--- src/rtl/ramio_ctrl.sv ---
// ramio_ctrl: converts the Core's byte/half/word RAMIO requests into 32-bit
// word transactions with byte strobes on the backing memory. It handles lane
// steering, sign/zero extension of reads and the busy/data_out_ready handshake.
// Build option RAMIO_UNALIGNED_EN: unaligned half/word accesses are split into
// two memory beats instead of raising the sticky fault flag.
module ramio_ctrl #(
    parameter int ADDRESS_BITWIDTH = 32,
    parameter int DATA_WIDTH       = 32
) (
    input  logic                        clk,
    input  logic                        rst_n,
    input  logic                        enable,
    input  logic [1:0]                  write_type,
    input  logic [2:0]                  read_type,
    input  logic [ADDRESS_BITWIDTH-1:0] address,
    input  logic [DATA_WIDTH-1:0]       data_in,
    output logic [DATA_WIDTH-1:0]       data_out,
    output logic                        data_out_ready,
    output logic                        busy,
    output logic                        fault,
    output logic                        mem_req,
    output logic                        mem_we,
    output logic [3:0]                  mem_wstrb,
    output logic [ADDRESS_BITWIDTH-3:0] mem_addr,
    output logic [31:0]                 mem_wdata,
    input  logic                        mem_ack,
    input  logic [31:0]                 mem_rdata
);

    localparam int WA = ADDRESS_BITWIDTH - 2;
`ifdef RAMIO_UNALIGNED_EN
    localparam int LANES = 8;
`else
    localparam int LANES = 4;
`endif

    localparam logic [1:0] S_IDLE  = 2'd0;
    localparam logic [1:0] S_BEAT0 = 2'd1;
`ifdef RAMIO_UNALIGNED_EN
    localparam logic [1:0] S_BEAT1 = 2'd2;
`endif

    logic [1:0]         r_state;
    logic               r_armed;
    logic               r_is_wr;
    logic               r_sext;
    logic               r_dready;
    logic               r_fault;
    logic [1:0]         r_size;
    logic [1:0]         r_off;
    logic [WA-1:0]      r_addr;
    logic [LANES-1:0]   r_wstrb;
    logic [8*LANES-1:0] r_wdata;
    logic [31:0]        r_dout;
`ifdef RAMIO_UNALIGNED_EN
    logic               r_split;
    logic [31:0]        r_rdata0;
    logic [31:0]        w_masked;
`endif

    logic               w_wr;
    logic               w_rd;
    logic               w_accept;
    logic               w_aligned;
    logic               w_done;
    logic [1:0]         w_size;
    logic [1:0]         w_off;
    logic [LANES-1:0]   w_mask;
    logic [LANES-1:0]   w_strb;
    logic [31:0]        w_rep;
    logic [8*LANES-1:0] w_wdata;
    logic [31:0]        w_lane;

    // Extend a right-aligned lane to 32 bits according to access size.
    function automatic logic [31:0] extend(input logic [31:0] lane,
                                           input logic [1:0]  size,
                                           input logic        sext);
        case (size)
            2'd1:    extend = {{24{sext & lane[7]}}, lane[7:0]};
            2'd2:    extend = {{16{sext & lane[15]}}, lane[15:0]};
            default: extend = lane;
        endcase
    endfunction

    // Request decode, acceptance, write steering and read lane selection.
    always_comb begin
        w_wr     = |write_type;
        w_rd     = |read_type[1:0];
        // A write wins over a simultaneous read.
        w_size   = w_wr ? write_type : read_type[1:0];
        w_off    = address[1:0];
        case (w_size)
            2'd1:    w_aligned = 1'b1;
            2'd2:    w_aligned = ~w_off[0];
            default: w_aligned = (w_off == 2'd0);
        endcase
        w_accept = (r_state == S_IDLE) & r_armed & enable & (w_wr | w_rd);
        busy     = (r_state != S_IDLE) | (enable & r_armed & (w_wr | w_rd));
        case (w_size)
            2'd1:    w_mask = LANES'(1);
            2'd2:    w_mask = LANES'(3);
            default: w_mask = LANES'(15);
        endcase
        w_strb   = w_mask << w_off;
        case (w_size)
            2'd1:    w_rep = {4{data_in[7:0]}};
            2'd2:    w_rep = {2{data_in[15:0]}};
            default: w_rep = data_in;
        endcase
`ifdef RAMIO_UNALIGNED_EN
        case (w_size)
            2'd1:    w_masked = {24'd0, data_in[7:0]};
            2'd2:    w_masked = {16'd0, data_in[15:0]};
            default: w_masked = data_in;
        endcase
        // Unaligned data spans both beats: low word to BEAT0, high word to BEAT1.
        w_wdata  = w_aligned ? {32'd0, w_rep} : ({32'd0, w_masked} << {w_off, 3'b000});
        w_lane   = 32'(((r_state == S_BEAT1) ? {mem_rdata, r_rdata0} : {32'd0, mem_rdata})
                       >> {r_off, 3'b000});
        w_done   = mem_ack & (((r_state == S_BEAT0) & ~r_split) | (r_state == S_BEAT1));
`else
        w_wdata  = w_rep;
        w_lane   = mem_rdata >> {r_off, 3'b000};
        w_done   = mem_ack & (r_state == S_BEAT0);
`endif
    end

    // Control FSM, request latch and registered read result.
    always_ff @(posedge clk or negedge rst_n) begin
        if (!rst_n) begin
            r_state  <= S_IDLE;
            r_armed  <= 1'b0;
            r_is_wr  <= 1'b0;
            r_sext   <= 1'b0;
            r_dready <= 1'b0;
            r_fault  <= 1'b0;
            r_size   <= 2'd0;
            r_off    <= 2'd0;
            r_addr   <= '0;
            r_wstrb  <= '0;
            r_wdata  <= '0;
            r_dout   <= '0;
`ifdef RAMIO_UNALIGNED_EN
            r_split  <= 1'b0;
            r_rdata0 <= '0;
`endif
        end else begin
            // A held enable must drop for one edge before it can start another request.
            if (!enable) r_armed <= 1'b1;
            if (w_accept) begin
                r_armed  <= 1'b0;
                r_is_wr  <= w_wr;
                r_size   <= w_size;
                r_off    <= w_off;
                r_sext   <= read_type[2];
                r_addr   <= address[ADDRESS_BITWIDTH-1:2];
                r_wstrb  <= w_wr ? w_strb : '0;
                r_wdata  <= w_wdata;
                r_dready <= 1'b0;
`ifdef RAMIO_UNALIGNED_EN
                r_split  <= ~w_aligned;
                r_state  <= S_BEAT0;
`else
                if (w_aligned) begin
                    r_state <= S_BEAT0;
                end else begin
                    // Unaligned: no memory access, completes right here.
                    r_fault <= 1'b1;
                    if (!w_wr) begin
                        r_dready <= 1'b1;
                        r_dout   <= '0;
                    end
                end
`endif
            end
`ifdef RAMIO_UNALIGNED_EN
            if (mem_ack && (r_state == S_BEAT0) && r_split) begin
                r_rdata0 <= mem_rdata;
                r_state  <= S_BEAT1;
            end
`endif
            if (w_done) begin
                r_state <= S_IDLE;
                if (!r_is_wr) begin
                    r_dready <= 1'b1;
                    r_dout   <= extend(w_lane, r_size, r_sext);
                end
            end
        end
    end

    assign mem_req        = (r_state != S_IDLE);
    assign mem_we         = r_is_wr;
    assign data_out       = r_dout;
    assign data_out_ready = r_dready;
    assign fault          = r_fault;
`ifdef RAMIO_UNALIGNED_EN
    // Second beat targets the following word, wrapping at the top of memory.
    assign mem_addr  = (r_state == S_BEAT1) ? r_addr + WA'(1) : r_addr;
    assign mem_wstrb = (r_state == S_BEAT1) ? r_wstrb[7:4] : r_wstrb[3:0];
    assign mem_wdata = (r_state == S_BEAT1) ? r_wdata[63:32] : r_wdata[31:0];
`else
    assign mem_addr  = r_addr;
    assign mem_wstrb = r_wstrb;
    assign mem_wdata = r_wdata;
`endif

endmodule

--- config.mk ---
export PLATFORM = asap7
export DESIGN_NAME = ramio_ctrl
export DESIGN_NICKNAME = d
export VERILOG_FILES = /design/src/rtl/ramio_ctrl.sv
export SDC_FILE = /design/constraint.sdc
export NUM_CORES = 1
export LEC_CHECK = 0
export BUFFER_PORTS_ARGS = -buffer_cell BUFx2_ASAP7_75t_R
export CAP_MARGIN = 10
export CORE_MARGIN = 2
export CORE_UTILIZATION = 45
export CORNER = BC
export CTS_CLUSTER_DIAMETER = 50
export DETAILED_ROUTE_END_ITERATION = 12
export PLACE_DENSITY = 0.72
export RECOVER_POWER = 100
export SLEW_MARGIN = 5
export SYNTH_ARGS = -nofsm -noshare
export SYNTH_HDL_FRONTEND = slang
export SYNTH_SLANG_ARGS = --single-unit
export TNS_END_PERCENT = 100
--- constraint.sdc ---
# times in ps, capacitances in fF
create_clock -name clk -period 229 [get_ports clk]
set_clock_uncertainty 5 [all_clocks]
set_input_delay 11.45 -clock clk [delete_from_list [all_inputs] [get_ports clk]]
set_output_delay 11.45 -clock clk [all_outputs]
set_load 2 [all_outputs]
Yosys cells after proc, flatten, opt, wreduce, memory -nomap -nowiden
Cells that the tools add are included.

Flip-flop bits (word level): 109. Bits in latches: 0. Bits in writable memories: 0. Bits in read-only memories: 0. Input port bits: 105. Output and inout port bits: 103. Memories kept: 0.

Add/subtract/negate cells: 0. Multiply operators: 0. Div/mod/pow operators: 0. Magnitude comparators: 0. Equal/unequal tests: 6. Shift-type cells: 2. Multiplexer cells: 21. Bitwise logic cells: 12. Reduce and logical (&&, ||, !) cells: 9.

Operators by type and width (number): $mux 32 (5); $pmux 32 s2 (2); $shr 32x5->32 (1); $and 1x1->1 (8); $mux 2 (4); $pmux 4 s2 (1); $mux 1 (7); $eq 2x1->1 const B (3); $reduce_bool 2->1 (3); $eq 2x2->1 const B (2); $logic_not 2->1 (2); $mux 4 (1); $reduce_and 2->1 (2); $reduce_or 2->1 (2); $shl 4x2->4 (1); $ne 2x1->1 const B (1); $not 1->1 (2); $or 1x1->1 (2); $pmux 1 s2 (1).

Depth between registers and ports, before layout
Gate-level depths: netlist of run 1.

Word-level depth: 8. Depth in mapped cells: 8. Depth with buffers taken out: 5.

Worst setup path after synthesis of run 1
No wires, ideal clock.

Kind: reg-to-reg. Start: register r_size[0]. End: register r_dout[24], in the netlist data_out[24]. Library setup time: 14.9 ps. Data arrival time: 175.5 ps. Data required time: 209.1 ps. Slack: 33.6 ps. Cell stages (with the launch flop): 6. Clock period less this slack: 195.4 ps. Cell sequence: DFFASRHQNx1 INVx1 NAND2x1 AND4x2 AND2x2 AO221x1.

Longest elaborated chain between the ends: 4. Elaborated cells on any way between the ends: 5.

RTL lines: start: declaration (line 49) `logic [1:0] r_size;`; start signal: assignment (line 153) `r_size <= w_size;`; $eq 2x2->1 or $eq 2x1->1 (tied branches) (line 78) `case (size)`; $pmux 32 s2 (*) (line 78); $mux 32 (*) (line 184) `if (!r_is_wr) begin`; $mux 32 (*) (line 182) `if (w_done) begin`; end signal: assignment (line 186) `r_dout <= extend(w_lane, r_size, r_sext);`; end: declaration (line 54) `logic [31:0] r_dout;`.

Mark *: on every way between the ends. The rest lies on a longest branch, timed or not. A chain may end at the register's enable or synchronous reset.

Final worst setup path of run 1
Start: register r_state[0]. End: register r_wdata[22], in the netlist mem_wdata[22].

Longest elaborated chain between the ends: 4.

RTL lines: start: declaration (line 43) `logic [1:0] r_state;`; start signal: assignment (line 131) `r_state <= S_IDLE;`; start signal: assignment (line 165) `r_state <= S_BEAT0;`; start signal: assignment (line 183) `r_state <= S_IDLE;`; $logic_not 2->1 (line 97) `w_accept = (r_state == S_IDLE) & r_armed & enable & (w_wr | w_rd);`; $and 1x1->1 (3 in a row) (line 97); end signal: assignment (line 158) `r_wdata <= w_wdata;`; end: declaration (line 53) `logic [8*LANES-1:0] r_wdata;`.

No other way between the ends.

==> results.yml, run 1 <==
run_status:
  status: "finished clean"
place:
  gp_congestion: 0.5957
  post-place-ws_ps: 34.39
  hpwl_microns: 1776
  port_buffers: 207
synth:
  synth_most_common_cell: "INVx1"
  synth-seq-area-share: 0.4966
  yosys_most_used_dff: "DFFASRHQNx1"
  yosys.cell_types.count: 29
  synth.area.top_cells: "DFFASRHQNx1 (50%), AO21x1 (10%), AND2x2 (7.2%), INVx1 (6.3%), AO221x1 (4.4%)"
  async_flop_share: 1.000
  synth_common_cells: "INVx1 (119), DFFASRHQNx1 (108), AO21x1 (94), AND2x2 (68), OR2x2 (26)"
  synth_cells: 596
  synth.yosys.warnings: 1
  synth.cell_area_sq_um: 82.44
  synth_top_area_frac: 0.4966
  synth_area_leader_cell: "DFFASRHQNx1"
  avgSynthCellArea_sq_um: 0.1383
  ys_ff_latch: 108
sta:
  hold_viol: 0
  setup_ws_ps: 3.922
  min_period_over_period: 0.9829
  drv_slew: 0
  rsz0062_at_grt: "false"
  finalSetupViolations: 0
  setup_tns_ps: 0
  timing.fmax_mhz: 4443
  slew_headroom: 0.4671
  tightest_slew_ps: 170.5
  layout_min_cycle_time_ps: 225.1
flow_run:
  maxCapViolations: 0
global_routing:
  grt_pass1_vias: 7110
  grt_max_degree: 53
  grt_usage: 0.09794
  grt-ovfl-total: 0
  grt_first_pass_wirelength_microns: 3802
setup_path:
  crit_chain: "BUFx3 -> AND4x2 -> BUFx4 -> OA211x2 -> BUFx2 -> AOI21x1 -> BUFx2"
  path_class: "reg -> reg"
  cp.arrival_ps: 259
  cp_max_fo: 41
  endpoint_kind: "flip-flop"
  critPathSlowestCell: "DFFASRHQNx1"
  crit_path_frequent_cell: "BUFx2"
  start_kind: "flip-flop"
  critPathBufInv: 4
  max_stage_delay_ps: 48
  cp.required_ps: 263
  critPathTopFamily: "buffers and inverters"
routing:
  drc: 0
  vias: 7786
  via_per_inst: 6.294
  routed_wirelength_microns: 2578
  drtIter0Drc: 198
  detail_route.wl_per_cell_microns: 2.084
  antenna_left: 0
  drtPass1Iterations: 4
hold_path:
  hold_class: "in -> reg"
floorplanning:
  die_h_microns: 17.53
  initial_core_util: 0.4634
  core_area_sq_um: 177.9
  rows: 49
  ios: 208
  dieArea_sq_um: 307.4
  die_w_microns: 17.53
cts:
  clockBufferDepth: 2
  htree_levels: 3
  clock-root-buffer: "BUFx4"
  cts_tree: "built"
  cts_made_buffers: 9
  cts.sinks: 108
  clk_latency_ps: 50
  clk_transition_reported_paths_ps: 24
final_layout:
  n_fill_cell: 940
  drive_gt1_frac: 0.5382
  diodes: 0
  synthToLayoutAreaGrowth_pct: 48.07
  layout.nets: 1239
power:
  power_leakage_nw: 60.79
  p_per_area_mw_per_mm2: 23370
  ir_worst_vdd_mv: 6.339
==> cell families after synthesis <==
logic type / share of synthesized area
buffers and inverters: 0.1019
AO/OA/AOI/OAI: 0.2566
AND/OR/NAND/NOR: 0.1424
XOR/XNOR: 0.001946
flip-flops: 0.4966
other: 0.0005306
==> final timing paths <==
check                                    startpoint                         to  slack [ps]  cells past startpoint
min in group asynchronous                     rst_n     data_out[29]$_DFF_PN0_          12                      5
hold / removal                        mem_rdata[12]      data_out[4]$_DFF_PN0_           2                      4
max in group asynchronous                     rst_n    mem_addr[8]$_DFFE_PN0P_         145                      5
setup / recovery             r_state[0]$_DFFE_PN0P_  mem_wdata[22]$_DFFE_PN0P_           4                      7
hold reg to reg            data_out_ready$_DFF_PN0_   data_out_ready$_DFF_PN0_          34                      1
setup reg to reg             r_state[0]$_DFFE_PN0P_  mem_wdata[22]$_DFFE_PN0P_           4                      7
==> cell type report <==
class,instances,area (sq um),area share
Tie cell,108,4.724,0.03870
Tap cell,98,2.858,0.02341
Sequential cell,108,40.94,0.3354
Clock buffer,9,0.9185,0.007525
Inverter,121,5.322,0.04360
Timing Repair Buffer,456,33.50,0.2745
Clock inverter,7,0.8165,0.006689
Multi-Input combinational cell,330,32.98,0.2702
==> state kept, by name, indices dropped and copies added, names as in the netlist <==
| signal | count |
|---|---|
| r_armed | 1 |
| data_out | 32 |
| fault | 1 |
| mem_wdata | 32 |
| mem_wstrb | 4 |
| data_out_ready | 1 |
| r_off | 2 |
| r_sext | 1 |
| r_state | 1 |
| r_size | 2 |
| mem_addr | 30 |
| mem_we | 1 |
==> power breakdown <==
| part | leakage, nW | switching [mW] | internal (mW) |
|---|---|---|---|
| clock | 1.14 | 0.260 | 0.117 |
| combinational | 47.3 | 0.696 | 0.723 |
| sequential | 12.3 | 0.0922 | 0.964 |
==> stage by stage <==
step / power, mW / cell area [sq um] / util / hold slack, ps / cells
floorplan: 1.942 / 87.12 / - / -10.45 / 703
global placement: 2.356 / 103.8 / 0.5835 / 15.33 / 990
detailed placement: 2.365 / 103.8 / 0.5835 / 15.63 / 990
CTS: 2.841 / 120.3 / 0.6760 / -10.93 / 1208
global route: 2.948 / 122.1 / 0.6862 / 0.01169 / 1237
finish: 2.852 / 122.1 / 0.6862 / 1.972 / 1237
==> layout by cell type, fill, tap and decap left out, types with 2 or more instances in the layout <==
cell and n:
AND3x1 14, AO221x1 25, OR4x1 2, INVx3 4, AO21x1 94, OAI22x1 2, INVx2 2, INVx5 2
AOI211x1 3, INVx1 119, AND4x2 2, OAI21x1 3, OA211x2 17, OR2x2 26, DFFASRHQNx1 108, BUFx4 10
BUFx2 443, BUFx3 11, TIEHIx1 108, AND2x2 69, NAND2x1 13, AOI21x1 14, AO22x1 16, NOR2x1 3
OA21x2 22
==> routing by layer <==
layer | track usage | wire [microns] | up-vias | part of all wire
M6 | 0 | 0 | 0 | 0
M3 | 0.2022 | 1264 | 658 | 0.49
M2 | 0.1925 | 789 | 4057 | 0.31
M1 | - | - | 2914 | -
M7 | 0 | 0 | - | 0
M5 | 0.03955 | 156 | 0 | 0.061
M4 | 0.04495 | 367 | 157 | 0.14
==> tightest hold or removal path: cells and delay by family <==
family	cells	cell delay [ps]
AOI/OAI and AO/OA	3	49
buffers and inverters	1	11
==> repair_timing <==
item,in CTS,in global routing
hold buffers,202,29
resized for setup,0,1
setup buffers,0,0
setup endpoints to repair,0,4
hold endpoints to repair,125,34
Note: power is estimated with default switching activity, not from simulation.
==> run 2, diff against run 1 <==
--- a/config.mk
+++ b/config.mk
@@ -5,14 +5,14 @@
 export SDC_FILE = /design/constraint.sdc
 export NUM_CORES = 1
 export LEC_CHECK = 0
-export BUFFER_PORTS_ARGS = -buffer_cell BUFx2_ASAP7_75t_R
 export CAP_MARGIN = 10
 export CORE_MARGIN = 2
 export CORE_UTILIZATION = 45
 export CORNER = BC
 export CTS_CLUSTER_DIAMETER = 50
+export CTS_CLUSTER_SIZE = 8
 export DETAILED_ROUTE_END_ITERATION = 12
-export PLACE_DENSITY = 0.72
+export DONT_BUFFER_PORTS = 1
 export RECOVER_POWER = 100
 export SLEW_MARGIN = 5
 export SYNTH_ARGS = -nofsm -noshare
==> results.yml, run 2 (synthesis gave the netlist of run 1 again) <==
cts:
  clockBufferDepth: 2
  htree_levels: 3
  cts_made_buffers: 9
  clk_transition_reported_paths_ps: 23
  cts.sinks: 108
  clock-root-buffer: "BUFx4"
  clk_latency_ps: 50
  cts_tree: "built"
routing:
  routed_wirelength_microns: 2483
  detail_route.wl_per_cell_microns: 2.211
  drtIter0Drc: 171
  route.m4.wl_microns: 346
  drtPass1Iterations: 4
  m3_length_microns: 1221
  drc: 0
  antenna_left: 0
  vias: 7397
  via_per_inst: 6.587
  wl_m2_microns: 764
final_layout:
  design_area_sq_um: 114.2
  n_fill_cell: 945
  synthToLayoutAreaGrowth_pct: 38.57
  layout_common_cells: "BUFx2 (328), INVx1 (121), DFFASRHQNx1 (108), TIEHIx1 (108), AO21x1 (94)"
  drive_gt1_frac: 0.4859
  multi_input_area_sq_um: 32.99
  ff_latch_area_sq_um: 40.94
  diodes: 0
  layout.nets: 1125
  fin_util: 0.6422
  mostFrequentLayoutCell: "BUFx2"
global_routing:
  grt_usage: 0.08703
  grt_pass1_vias: 6024
  grt_max_degree: 109
  grt-ovfl-total: 0
  grt_first_pass_wirelength_microns: 3343
flow_run:
  maxCapViolations: 1
setup_path:
  cp.required_ps: 263
  cp.arrival_ps: 259
  path_class: "reg -> reg"
  start_kind: "flip-flop"
  endpoint_kind: "flip-flop"
  cp_max_fo: 28
place:
  hpwl_microns: 1653
  port_buffers: 0
  place_area_sq_um: 88.27
  post-place-ws_ps: 21.94
  gp_congestion: 0.6156
floorplanning:
  die_w_microns: 17.53
  die_h_microns: 17.53
  ios: 208
  rows: 49
  dieArea_sq_um: 307.4
  initial_core_util: 0.4634
  core_area_sq_um: 177.9
sta:
  finalSetupViolations: 0
  rsz0062_at_grt: "false"
  slew_headroom: -0.1879
  timing.fmax_mhz: 4440
  setup_tns_ps: 0
  min_period_over_period: 0.9835
  setup_ws_ps: 3.787
  tightest_slew_ps: 380.1
  layout_min_cycle_time_ps: 225.2
  hold_viol: 0
  drv_slew: 109
power:
  power_leakage_nw: 56.61
  p_per_area_mw_per_mm2: 24550
  ir_worst_vdd_mv: 6.434
  p_total_mw: 2.804
run_status:
  status: "finished with violations"
  violations: "capacitance limit, slew limit"
hold_path:
  hold_class: "in -> reg"
[run 2: power by group]
group | internal, mW | switching, mW | leakage, nW | total, mW
combinational | 0.651 | 0.664 | 42.8 | 1.31
clock | 0.180 | 0.246 | 1.50 | 0.426
sequential | 0.967 | 0.0963 | 12.3 | 1.06
total | 1.80 | 1.01 | 56.6 | 2.80
[run 2: timing repair]
item,4_1_cts,5_1_grt
setup buffers,0,2
endpoints found under the setup margin,0,4
endpoints found under the hold margin,215,85
hold buffers,160,167
[run 2: area by class of cell]
| class | count | area share |
|---|---|---|
| Clock buffer | 13 | 0.01378 |
| Clock inverter | 3 | 0.004467 |
| Inverter | 121 | 0.04633 |
| Multi-Input combinational cell | 330 | 0.2888 |
| Sequential cell | 108 | 0.3584 |
| Tap cell | 98 | 0.02502 |
| Tie cell | 108 | 0.04135 |
| Timing Repair Buffer | 342 | 0.2218 |
[run 2: worst max-delay path, cell delays in order, from the launching register on]
cell         delay (ps)
DFFASRHQNx1          47
INVx1                11
AND3x1               16
NAND2x1              35
BUFx2                51
AO21x1               23
BUFx2                14
[run 2: path summary, 6_finish.rpt]
path                                     startpoint                       end  cells after the start  slack (ps)
min in group asynchronous                     rst_n    data_out[20]$_DFF_PN0_                      4          60
max                             r_armed$_DFFE_PN0P_   mem_addr[9]$_DFFE_PN0P_                      6           4
min                                   write_type[1]        mem_we$_DFFE_PN0P_                      4           2
min reg2reg                data_out_ready$_DFF_PN0_  data_out_ready$_DFF_PN0_                      1          33
max in group asynchronous                     rst_n   mem_addr[0]$_DFFE_PN0P_                      4          71
max reg2reg                     r_armed$_DFFE_PN0P_   mem_addr[9]$_DFFE_PN0P_                      6           4
[run 2: per-layer routing]
layer,vias up,GRT usage,share of wire
M7,-,0,0
M6,0,0,0
M5,2,0.03335,0.060
M4,155,0.05686,0.14
M3,604,0.1783,0.49
M2,3950,0.1587,0.31
M1,2686,-,-
[run 2: metrics by stage]
stage	instances	hold WS, ps
after floorplan	703	-10.45
after global placement	778	-2.359
after detailed placement	778	-2.514
after CTS	954	-32.59
after global routing	1123	-0.2958
final	1123	1.707
